## src/rtl/fetch_stage.sv

```systemverilog
// rtl/fetch_stage.sv - instruction fetch stage with IF/ID register, one-entry skid and redirect
// Synchronous instruction memory: data returns the cycle after imem_rd, tracked by pend_q/pend_pc_q.
module fetch_stage (
  input  logic        clk,
  input  logic        rst,
  input  logic        stall,
  input  logic        redirect,
  input  logic [15:0] redirect_pc,
  output logic [15:0] imem_addr,
  output logic        imem_rd,
  input  logic [15:0] imem_data,
  output logic [15:0] pc_out,
  output logic [15:0] inst_out,
  output logic [15:0] npc_out,
  output logic        valid_out
);

  typedef enum logic [1:0] {IDLE, RUN, STALL} state_t;

  state_t      state_q, state_d;
  logic [15:0] pc_q, pc_d;
  logic [15:0] pend_pc_q, pend_pc_d;
  logic [15:0] inst_q, inst_d;
  logic [15:0] npc_q, npc_d;
  logic [15:0] skid_inst_q, skid_inst_d;
  logic [15:0] skid_npc_q, skid_npc_d;
  logic        pend_q, pend_d;
  logic        valid_q, valid_d;
  logic        skid_valid_q, skid_valid_d;
  logic        rd;

  always_comb begin
    state_d      = state_q;
    pc_d         = pc_q;
    pend_pc_d    = pend_pc_q;
    inst_d       = inst_q;
    npc_d        = npc_q;
    skid_inst_d  = skid_inst_q;
    skid_npc_d   = skid_npc_q;
    pend_d       = pend_q;
    valid_d      = valid_q;
    skid_valid_d = skid_valid_q;
    rd           = 1'b0;
    case (state_q)
      IDLE: state_d = RUN;
      RUN, STALL: begin
        if (redirect) begin
          pc_d         = redirect_pc;
          pend_d       = 1'b0;
          skid_valid_d = 1'b0;
          valid_d      = 1'b0;
          state_d      = stall ? STALL : RUN;
        end else if (stall) begin
          // A return landing while stalled parks in the skid; STALL never issues, so pend_q is 0 there.
          if (pend_q) begin
            skid_inst_d  = imem_data;
            skid_npc_d   = pend_pc_q + 16'd1;
            skid_valid_d = 1'b1;
          end
          pend_d  = 1'b0;
          state_d = STALL;
        end else begin
          rd        = 1'b1;
          pc_d      = pc_q + 16'd1;
          pend_d    = 1'b1;
          pend_pc_d = pc_q;
          state_d   = RUN;
          if (state_q == STALL) begin
            if (skid_valid_q) begin
              inst_d  = skid_inst_q;
              npc_d   = skid_npc_q;
              valid_d = 1'b1;
            end else begin
              valid_d = 1'b0;
            end
            skid_valid_d = 1'b0;
          end else if (pend_q) begin
            inst_d  = imem_data;
            npc_d   = pend_pc_q + 16'd1;
            valid_d = 1'b1;
          end else begin
            valid_d = 1'b0;
          end
        end
      end
      default: state_d = IDLE;
    endcase
  end

  always_ff @(posedge clk or negedge rst) begin
    if (!rst) begin
      state_q      <= IDLE;
      pc_q         <= 16'h0000;
      pend_pc_q    <= 16'h0000;
      inst_q       <= 16'h0000;
      npc_q        <= 16'h0000;
      skid_inst_q  <= 16'h0000;
      skid_npc_q   <= 16'h0000;
      pend_q       <= 1'b0;
      valid_q      <= 1'b0;
      skid_valid_q <= 1'b0;
    end else begin
      state_q      <= state_d;
      pc_q         <= pc_d;
      pend_pc_q    <= pend_pc_d;
      inst_q       <= inst_d;
      npc_q        <= npc_d;
      skid_inst_q  <= skid_inst_d;
      skid_npc_q   <= skid_npc_d;
      pend_q       <= pend_d;
      valid_q      <= valid_d;
      skid_valid_q <= skid_valid_d;
    end
  end

  assign imem_rd   = rd;
  assign imem_addr = pc_q;
  assign pc_out    = pc_q;
  assign inst_out  = inst_q;
  assign npc_out   = npc_q;
  assign valid_out = valid_q;

endmodule
```

## config.mk

```make
export PLATFORM = asap7
export DESIGN_NAME = fetch_stage
export DESIGN_NICKNAME = d
export VERILOG_FILES = /design/src/rtl/fetch_stage.sv
export SDC_FILE = /design/constraint.sdc
export NUM_CORES = 1
export LEC_CHECK = 0
export BUFFER_PORTS_ARGS = -buffer_cell BUFx4_ASAP7_75t_R
export CORE_MARGIN = 2
export CORE_UTILIZATION = 57
export CORNER = WC
export CTS_BUF_LIST = BUFx4_ASAP7_75t_R BUFx8_ASAP7_75t_R BUFx16f_ASAP7_75t_R
export CTS_CLUSTER_DIAMETER = 30
export DETAILED_ROUTE_END_ITERATION = 10
export PLACE_DENSITY = 0.78
export SKIP_LAST_GASP = 1
export SYNTH_ARGS = -nofsm -noshare
export SYNTH_HDL_FRONTEND = slang
export SYNTH_SLANG_ARGS = --single-unit
```

## constraint.sdc

```tcl
# times in ps, capacitances in fF
create_clock -name clk -period 580 [get_ports clk]
set_input_delay 29 -clock clk [delete_from_list [all_inputs] [get_ports clk]]
set_output_delay 29 -clock clk [all_outputs]
set_load 5 [all_outputs]
```

==> results of run 1 <==
[synth_stat cells]
master | instances | share of area [%]
AND2x2_ASAP7_75t_R | 12 | 1.4
AND3x1_ASAP7_75t_R | 11 | 1.2
AO21x1_ASAP7_75t_R | 47 | 5.3
AO22x1_ASAP7_75t_R | 11 | 1.9
AO32x1_ASAP7_75t_R | 4 | 0.60
AOI211x1_ASAP7_75t_R | 1 | 0.23
AOI21x1_ASAP7_75t_R | 29 | 4.4
AOI221x1_ASAP7_75t_R | 6 | 1.6
AOI22x1_ASAP7_75t_R | 6 | 1.1
BUFx2_ASAP7_75t_R | 44 | 4.1
BUFx3_ASAP7_75t_R | 6 | 0.68
BUFx6f_ASAP7_75t_R | 1 | 0.19
DFFASRHQNx1_ASAP7_75t_R | 101 | 49
INVx1_ASAP7_75t_R | 61 | 3.4
MAJx2_ASAP7_75t_R | 1 | 0.17
NAND2x1_ASAP7_75t_R | 50 | 5.6
NAND2x2_ASAP7_75t_R | 1 | 0.19
NOR2x1_ASAP7_75t_R | 28 | 3.2
OA211x2_ASAP7_75t_R | 24 | 3.6
OA21x2_ASAP7_75t_R | 27 | 3.5
OAI21x1_ASAP7_75t_R | 9 | 1.4
OAI22x1_ASAP7_75t_R | 1 | 0.19
OR2x2_ASAP7_75t_R | 2 | 0.23
OR3x1_ASAP7_75t_R | 16 | 1.8
OR4x1_ASAP7_75t_R | 8 | 1.1
OR4x2_ASAP7_75t_R | 3 | 0.45
OR5x1_ASAP7_75t_R | 2 | 0.30
OR5x2_ASAP7_75t_R | 2 | 0.34
TIEHIx1_ASAP7_75t_R | 1 | 0.056
XNOR2x1_ASAP7_75t_R | 3 | 0.68
XNOR2x2_ASAP7_75t_R | 2 | 0.41
XOR2x2_ASAP7_75t_R | 7 | 1.4
[worst paths after layout]
path	slack [ps]	to	start	cells after the start
min reg2reg	82	inst_out[11]	inst_out[11]	1
max reg2reg	79	npc_out[15]	pend_pc_q[2]	5
min	8	imem_addr[10]	redirect_pc[10]	4
min in group asynchronous	21	pend_pc_q[15]	rst	3
max	63	imem_rd	state_q[1]	5
max in group asynchronous	393	inst_out[13]	rst	4
[layout make-up]
cell class / count / area (um^2)
clock buffer: 13 / 1.62
clock inverter: 3 / 0.204
fill: 668 / 33.7
inverter: 61 / 2.67
multi-input combinational: 313 / 32.8
sequential: 101 / 38.3
tap: 84 / 2.45
tie: 101 / 4.42
timing repair buffer: 168 / 15.5
[where the power goes]
group / switching, mW / internal (mW) / total, mW / leakage (nW)
sequential: 0.0709 / 0.281 / 0.352 / 259
combinational: 0.261 / 0.222 / 0.484 / 624
clock: 0.0505 / 0.0415 / 0.0920 / 30.9
[cells in the final DEF (no fill, tap or decap), types with 4 or more instances in the layout]
master,synthesis,layout
OR3x1_ASAP7_75t_R,16,16
BUFx4_ASAP7_75t_R,0,110
DFFASRHQNx1_ASAP7_75t_R,101,101
AND3x1_ASAP7_75t_R,11,11
OR4x1_ASAP7_75t_R,8,8
TIEHIx1_ASAP7_75t_R,1,101
NOR2x1_ASAP7_75t_R,28,28
AOI21x1_ASAP7_75t_R,29,29
BUFx3_ASAP7_75t_R,6,5
BUFx8_ASAP7_75t_R,0,4
BUFx2_ASAP7_75t_R,44,58
OA21x2_ASAP7_75t_R,27,27
NAND2x1_ASAP7_75t_R,50,50
AOI22x1_ASAP7_75t_R,6,6
AO22x1_ASAP7_75t_R,11,11
OAI21x1_ASAP7_75t_R,9,9
XOR2x2_ASAP7_75t_R,7,7
AO21x1_ASAP7_75t_R,47,46
OA211x2_ASAP7_75t_R,24,24
AO32x1_ASAP7_75t_R,4,4
AND2x2_ASAP7_75t_R,12,12
AOI221x1_ASAP7_75t_R,6,6
INVx1_ASAP7_75t_R,61,61
[logic make-up (layout without fill, tap and decap cells)]
kind of cell / after synthesis / count (layout) / synth area share [%]
other: 1 / 101 / 0.0563
AOI/OAI and AO/OA: 165 / 165 / 23.7
buffers and inverters: 112 / 245 / 8.43
and+or+nand+nor: 135 / 135 / 15.7
DFF: 101 / 101 / 49.3
xor gates and xnor gates: 12 / 12 / 2.54
adders and majority gates: 1 / 1 / 0.169
[worst min-delay path, stage by stage]
cell                  delay, ps
BUFx4_ASAP7_75t_R            34
INVx1_ASAP7_75t_R            13
AND3x1_ASAP7_75t_R           37
AOI211x1_ASAP7_75t_R         16
[routing by layer]
metal  vias up  track usage (%)  wire length (um)
M1        2111                -                 -
M2        3066             17.4               559
M3         357             15.9               788
M4          77             3.07               188
M5           0             2.36                58
M6           0                0                 0
M7           -                0                 0
[sequential cells by signal, indices dropped and copies added (netlist names)]
signal,cells
imem_addr,16
skid_npc_q,16
inst_out,16
state_q,2
pend_q,1
pend_pc_q,16
valid_out,1
npc_out,16
skid_valid_q,1
skid_inst_q,16
[stage by stage]
step	instances	worst slack (ps)
6_report	844	62.8
5_1_grt	844	41.1
4_1_cts	842	61.2
3_5_place_dp	776	88.1
3_3_place_gp	776	93.5
2_1_floorplan	627	105
[repair_timing]
action / in CTS / in global routing
hold buffers: 50 / 2
setup endpoints to repair: 0 / 0
gates resized for setup: 0 / 0
setup buffers: 0 / 0
hold endpoints to repair: 105 / 2
==> run_results.csv, run 1 <==
group,metric,value,unit
floorplan,floorplan.die.height,15.7,um
floorplan,dieWidth,15.7,um
floorplan,floorplan.initialDensity,59.0,%
synthesis,synth.avg_cell_area,0.147,um^2
finish,area_growth,26.2,%
route,vias_per_cell,6.65,
route,drt_first_pass_iters,4,
floorplan,floorplan.io_pins,102,
critical_path,critical_path.endpoint_type,"primary output",
critical_path,worst_ep_arrival_time,488,ps
power,design_power_total,0.928,mW
critical_path,cpPeakStageDelay,116,ps
timing,fin_hold_ws,8.29,ps
timing,final.min_clock_period,517,ps
synthesis,synth.ff_latch_count,101,
critical_path,top_cell_family_by_delay_on_the_critical_path,"flip-flops",
route,detail_route.iter0.violations,143,
finish,postLayoutCellArea,97.9,um^2
timing,max_slew_margin,20.9,%
global_route,grt_total_usage,7.91,%
global_route,grt_first_pass_wirelength,2580,um
clock_tree,clock_sink_count,101,
route,drt.antenna.violating_nets,0,
hold_path,classification_of_the_worst_slack_hold_path,"input port to register",
floorplan,coreArea,132,um^2
synthesis,mappedNetlistArea,77.6,um^2
synthesis,seq_area_frac_synth,49.3,%
critical_path,crit_path_start_kind,"register",
placed_design,port_buffers,101,
critical_path,critPathMaxFanout,15,
clock_tree,cts_inserted_buffers,9,
route,detail_route.wl_per_cell,1.89,um
power,ir_worst_vdd,3330,uV
clock_tree,clockRootBuffer,"BUFx4_ASAP7_75t_R",
clock_tree,tritoncts,"built",
timing,setup-violations-final,0,
synthesis,synth_cell_types,32,
critical_path,setup.worst_path.class,"register to primary output",
power,power_leakage,914,nW
floorplan,die_area,246,um^2
finish,finish.net_count,791,
timing,final.period_utilization,89.2,%
synthesis,synthCells,527,
route,post-route-drc-count,0,
global_route,vias_in_the_first_global_route,5122,
global_route,grt_remaining_overflow,0,
timing,rsz0062_at_grt,"no",
timing,achievable-frequency,1.93,GHz
clock_tree,clk_pin_slew_worst_paths,39,ps
clock_tree,cts-root-to-sink-buffers,2,
finish,diodes,0,
route,vias,5611,
power,power_density,9470,nW/um^2
placed_design,dpl_cell_area,92.3,um^2
route,route.final.wire_length,1590,um
finish,drive_above_1_share,35.0,%
placed_design,finalWeightedCongestion,0.557,
critical_path,sequence_of_cells_on_the_critical_path,"XOR2x2 -> OA21x2 -> NAND2x2 -> INVx1 -> BUFx4",
timing,maxSlewViolCount,0,
critical_path,crit_buf_inv,2,
critical_path,cp.required,551,ps
outcome,run_status,"completed",
clock_tree,worstSkewPairLatency,96,ps
timing,worst_tran_pin_value,253,ps
synthesis,synth_warn,1,
timing,fin_setup_tns,0,ps
clock_tree,cts_max_level,3,
finish,utilization,74.4,%
timing,final_hold_viol_count,0,
placed_design,dpl.hpwl,1160,um
global_route,largest_net_degree_at_the_start_of_global_routing,66,
job,max_cap_viol_count,0,
critical_path,critical_path.slowest_cell,"DFFASRHQNx1_ASAP7_75t_R",
floorplan,placement_rows,42,
timing,worst_clock_skew,6.66,ps
Note: power is estimated with default switching activity, not from simulation.
==> run 2, diff against run 1 <==
--- a/config.mk
+++ b/config.mk
@@ -13,4 +13,5 @@
 export CTS_CLUSTER_DIAMETER = 30
 export DETAILED_ROUTE_END_ITERATION = 10
+export GPL_TIMING_DRIVEN = 0
 export PLACE_DENSITY = 0.78
 export SKIP_LAST_GASP = 1
==> constraint.sdc (replaced) <==
# times in ps, capacitances in fF
create_clock -name clk -period 580 [get_ports clk]
set_input_delay 116 -clock clk [delete_from_list [all_inputs] [get_ports clk]]
set_output_delay 116 -clock clk [all_outputs]
set_load 5 [all_outputs]
==> run 2 against run 1 <==
  * Setup slack worse by 40 ps
  * Flip-flop and latch count unchanged
  * Hold slack improved by 17 ps
  * Utilization shrank 0.51 points
  * Die area is the same
  * Critical endpoint unchanged
  * Largest cell class unchanged
  * Largest power group unchanged
  * Highest routed layer unchanged
==> run_results.csv, run 2 (synthesis results as in run 1) <==
group,metric,value,unit
route,drt_first_pass_iters,4,
finish,finish.net_count,779,
route,vias,5660,
timing,rsz0062_at_grt,"no",
floorplan,die_area,246,um^2
finish,nFillCells,675,
hold_path,classification_of_the_worst_slack_hold_path,"input port to asynchronous set/reset pin",
job,max_cap_viol_count,0,
timing,final.period_utilization,96.0,%
route,detail_route.wl_per_cell,1.99,um
outcome,run_status,"completed",
critical_path,setup.worst_path.class,"register to primary output",
timing,final.min_clock_period,557,ps
route,vias_per_cell,6.80,
floorplan,floorplan.initialDensity,59.0,%
floorplan,coreArea,132,um^2
critical_path,worst_ep_arrival_time,441,ps
timing,maxSlewViolCount,0,
route,m2_length,587,um
timing,setup-violations-final,0,
floorplan,floorplan.die.height,15.7,um
route,detail_route.iter0.violations,158,
clock_tree,cts-hold-fix-buffers,0,
critical_path,cp.required,464,ps
clock_tree,cts_max_level,3,
power,ir_worst_vdd,3640,uV
power,power_leakage,913,nW
clock_tree,cts.repair.resized,0,
global_route,grt_total_usage,8.26,%
clock_tree,tritoncts,"built",
placed_design,port_buffers,101,
timing,achievable-frequency,1.80,GHz
timing,max_slew_margin,55.0,%
critical_path,rr_worst_depth,5,
route,m3WireLength,788,um
finish,utilization,73.9,%
finish,final_cell_mix,"111 x BUFx4_ASAP7_75t_R, 101 x DFFASRHQNx1_ASAP7_75t_R, 101 x TIEHIx1_ASAP7_75t_R, 61 x INVx1_ASAP7_75t_R, 50 x NAND2x1_ASAP7_75t_R",
global_route,grt_first_pass_wirelength,2660,um
finish,drive_above_1_share,33.8,%
timing,worst_clock_skew,6.30,ps
timing,worst_tran_pin_value,144,ps
route,wl_m4,219,um
global_route,largest_net_degree_at_the_start_of_global_routing,40,
route,drt.antenna.violating_nets,0,
global_route,grt_remaining_overflow,0,
critical_path,critPathMaxFanout,7,
critical_path,worst-r2r-setup-slack,73,ps
clock_tree,clk_pin_slew_worst_paths,41,ps
timing,final_hold_viol_count,0,
critical_path,worst_r2r_endpoint,"npc_out[15]",
placed_design,dpl.hpwl,1290,um
critical_path,r2r_start,"pend_pc_q[1]",
timing,fin_setup_tns,0,ps
global_route,vias_in_the_first_global_route,5163,
clock_tree,cts_inserted_buffers,9,
floorplan,floorplan.io_pins,102,
finish,area_growth,25.3,%
route,route.final.wire_length,1650,um
power,power_density,9740,nW/um^2
route,post-route-drc-count,0,
finish,diodes,0,
clock_tree,clock_sink_count,101,
clock_tree,clockRootBuffer,"BUFx4_ASAP7_75t_R",
clock_tree,worstSkewPairLatency,96,ps
critical_path,crit_path_start_kind,"register",
floorplan,placement_rows,42,
critical_path,critical_path.endpoint_type,"primary output",
finish,mostFrequentLayoutCell,"BUFx4_ASAP7_75t_R",
placed_design,finalWeightedCongestion,0.562,
clock_tree,cts-root-to-sink-buffers,2,
floorplan,dieWidth,15.7,um
==> run 2: repair_timing <==
| action | CTS | global route |
|---|---|---|
| pin swaps | 2 | 0 |
| setup endpoints to repair | 1 | 1 |
| gates cloned | 0 | 0 |
| setup buffers | 1 | 2 |
==> run 2: power by group <==
part           switching [mW]  internal [mW]  total [mW]
clock                  0.0510         0.0376      0.0886
combinational           0.273          0.238       0.512
sequential             0.0656          0.281       0.347
total                   0.389          0.557       0.947
==> run 2: worst max path at each step <==
stage,start,to,cells after the start
2_1_floorplan,pend_pc_q[1],npc_out[15],5
3_3_place_gp,state_q[0],imem_rd,7
3_5_place_dp,state_q[0],imem_rd,7
4_1_cts,state_q[0],imem_rd,6
5_1_grt,state_q[0],imem_rd,6
6_report,state_q[0],imem_rd,6
==> run 2: routing by layer <==
metal  share of wire, %  global-route usage (%)
M2                   36                    18.6
M6                    0                       0
M7                    0                       0
M3                   48                    16.0
M5                  3.5                    2.26
M4                   13                    3.66
==> run 2: cell type report <==
type,count,area [um^2],share of cell area [%]
plain buffers,50,3.81,3.91
multi-input cells,313,32.7,33.7
inverters,61,2.67,2.74
repair buffers,106,11.2,11.5
clock buffers,13,1.47,1.51
well taps,84,2.45,2.52
tie cells,101,4.42,4.54
flip-flops and latches,101,38.3,39.4
clock inverters,3,0.233,0.240
==> run 2: per-stage QoR <==
step                instance area [um^2]  power, mW  hold slack (ps)  worst slack (ps)  cells
global placement                    94.8      0.854             81.8              61.9    812
CTS                                 97.1      0.948             26.7              2.90    830
detailed placement                  95.4      0.862             83.7              61.1    814
finish                              97.3      0.947             25.0              23.2    832
global route                        97.3      0.983             19.0              3.12    832
floorplan                           82.0      0.720             79.2               105    627
==> run 2: worst max-delay path, cell delays in order, from the launching register on <==
cell and delay (ps):
DFFASRHQNx1_ASAP7_75t_R 92, BUFx3_ASAP7_75t_R 42, XOR2x2_ASAP7_75t_R 54, OA21x2_ASAP7_75t_R 43, NAND2x2_ASAP7_75t_R 29, INVx1_ASAP7_75t_R 32
BUFx4_ASAP7_75t_R 51
==> run 3, diff against run 2 <==
- CORE_UTILIZATION: 57 -> 52
- PLACE_DENSITY: 0.78 -> 0.75
- clock period: 580 -> 470 ps (I/O delays scaled with it)
==> run 3 against run 2 <==
  * Non-clock buffer count increased by 17
  * Hold slack worse by 6.8 ps
  * Sequential share of layout area down 0.56 points
  * Flip-flop and latch count is the same
  * Critical endpoint unchanged
==> run_results.csv, run 3 (synthesis results as in run 1) <==
group,metric,value,unit
route,drt_first_pass_iters,4,
critical_path,crit_path_start_kind,"register",
outcome,run_status,"completed",
clock_tree,clock_sink_count,101,
clock_tree,clockRootBuffer,"BUFx4_ASAP7_75t_R",
critical_path,cpPeakStageDelay,107,ps
timing,achievable-frequency,2.13,GHz
finish,postLayoutCellArea,98.7,um^2
timing,rsz0062_at_grt,"yes",
timing,setup-violations-final,0,
global_route,grt_total_usage,8.04,%
critical_path,top_cell_family_by_delay_on_the_critical_path,"flip-flops",
global_route,groute.layer.m3.usage,15.9,%
critical_path,worst_r2r_endpoint,"imem_addr[15]",
finish,final_cell_mix,"112 x BUFx4_ASAP7_75t_R, 101 x DFFASRHQNx1_ASAP7_75t_R, 101 x TIEHIx1_ASAP7_75t_R, 61 x BUFx2_ASAP7_75t_R, 60 x INVx1_ASAP7_75t_R",
critical_path,worst_setup_path_startpoint,"state_q[0]",
critical_path,r2r_start,"imem_addr[2]",
finish,diodes,0,
critical_path,worst_ep_arrival_time,376,ps
timing,worst_tran_pin_value,111,ps
route,drt.antenna.violating_nets,0,
route,m3WireLength,844,um
placed_design,dpl.hpwl,1310,um
route,vias_per_cell,6.74,
clock_tree,cts-root-to-sink-buffers,2,
finish,drive_above_1_share,35.3,%
global_route,grt_remaining_overflow,0,
critical_path,timing.critical_path.to,"imem_rd",
critical_path,cp.required,376,ps
timing,final.period_utilization,99.9,%
global_route,vias_in_the_first_global_route,5278,
global_route,grt_first_pass_wirelength,2750,um
route,detail_route.wl_per_cell,2.01,um
critical_path,critical_path.endpoint_type,"primary output",
global_route,groute.layer.m4.usage,3.16,%
floorplan,dieWidth,16.2,um
route,route.final.wire_length,1710,um
clock_tree,clk_pin_slew_worst_paths,40,ps
hold_path,classification_of_the_worst_slack_hold_path,"input port to asynchronous set/reset pin",
clock_tree,cts_inserted_buffers,9,
placed_design,dpl_cell_area,95.5,um^2
route,detail_route.iter0.violations,193,
route,vias,5742,
global_route,largest_net_degree_at_the_start_of_global_routing,43,
floorplan,floorplan.die.height,16.2,um
timing,final.min_clock_period,470,ps
floorplan,coreArea,144,um^2
critical_path,rr_worst_depth,5,
floorplan,floorplan.io_pins,102,
clock_tree,tritoncts,"built",
power,ir_worst_vdd,2790,uV
timing,final_hold_viol_count,0,
placed_design,finalWeightedCongestion,0.574,
job,max_cap_viol_count,0,
timing,max_slew_margin,65.2,%
clock_tree,cts_max_level,3,
power,power_density,11900,nW/um^2
route,wl_m4,190,um
critical_path,critPathMaxFanout,3,
critical_path,worst-r2r-setup-slack,11,ps
route,post-route-drc-count,0,
floorplan,floorplan.initialDensity,53.8,%
floorplan,placement_rows,44,
timing,maxSlewViolCount,0,
critical_path,sequence_of_cells_on_the_critical_path,"XOR2x2 -> OA21x2 -> NAND2x2 -> INVx2 -> BUFx6f",
finish,mostFrequentLayoutCell,"BUFx4_ASAP7_75t_R",
finish,finish.net_count,796,
critical_path,setup.worst_path.class,"register to primary output",
timing,fin_hold_ws,18.2,ps
timing,worst_clock_skew,5.99,ps
critical_path,crit_buf_inv,2,
global_route,grt_use_m2,17.5,%
power,power_leakage,944,nW
clock_tree,worstSkewPairLatency,96,ps
finish,area_growth,27.1,%
placed_design,port_buffers,101,
floorplan,die_area,263,um^2
global_route,gr-max-usage-layer,"M2",
critical_path,number_of_stages_on_the_worst_setup_path,5,
route,m2_length,600,um
critical_path,critical_path.slowest_cell,"DFFASRHQNx1_ASAP7_75t_R",
-- run 3: changes by cell type in the layout (fill, tap and decap cells not counted), sizes merged --
cell	before	now
INV	64	63
BUF	169	186
-- run 3: how the worst min path moves through the flow --
stage,depth (start not counted),from,slack [ps],to
floorplan,0,rst,66,imem_addr[0]
CTS,2,rst,17,imem_addr[14]
finish,2,rst,18,imem_addr[14]
global placement,1,skid_npc_q[9],82,skid_npc_q[9]
global route,2,rst,10,imem_addr[14]
detailed placement,1,skid_npc_q[9],84,skid_npc_q[9]
-- run 3: area by class of cell --
class,count,area (um^2)
Sequential cell,101,38.3
Clock buffer,13,1.33
Inverter,61,2.68
Multi-Input combinational cell,313,32.7
Fill cell,801,45.7
Tie cell,101,4.42
Timing Repair Buffer,125,12.6
Tap cell,88,2.57
Buffer,48,3.88
Clock inverter,2,0.131
-- run 3: power by group --
part	leakage, nW	total (mW)	internal [mW]	switching (mW)
clock	23.2	0.101	0.0400	0.0612
combinational	662	0.648	0.303	0.344
sequential	259	0.425	0.347	0.0778
total	944	1.17	0.689	0.483
-- run 3: routing by layer --
metal	vias to the layer above	share of wire, %
M6	0	0
M4	77	11
M1	2120	-
M5	0	4.4
M3	389	49
M2	3156	35
M7	-	0
-- run 3: metrics by stage --
step | power [mW] | TNS [ps] | util, % | std cells | setup slack (ps)
2_1_floorplan | 0.888 | -4.62 | - | 627 | -4.62
3_3_place_gp | 1.05 | -489 | 65.7 | 816 | -27.8
3_5_place_dp | 1.06 | -720 | 66.2 | 818 | -32.7
4_1_cts | 1.17 | -241 | 67.9 | 845 | -16.8
5_1_grt | 1.22 | -11.8 | 68.4 | 852 | -11.8
6_report | 1.17 | 0 | 68.4 | 852 | 0.467
-- run 3: repair_timing --
action                                 in CTS  in global routing
setup endpoints to repair                  29                 33
pin swaps                                   5                  6
setup buffers                              12                  9
endpoints found under the hold margin      20                  0
resized for setup                           8                  7
hold buffers                                1                  0
-- run 3: worst register-to-register path, stage by stage (launching register included) --
cell and delay, ps:
DFFASRHQNx1_ASAP7_75t_R 119, OR5x1_ASAP7_75t_R 98, OR5x1_ASAP7_75t_R 102, OR4x1_ASAP7_75t_R 65, AO21x1_ASAP7_75t_R 32, AO22x1_ASAP7_75t_R 39
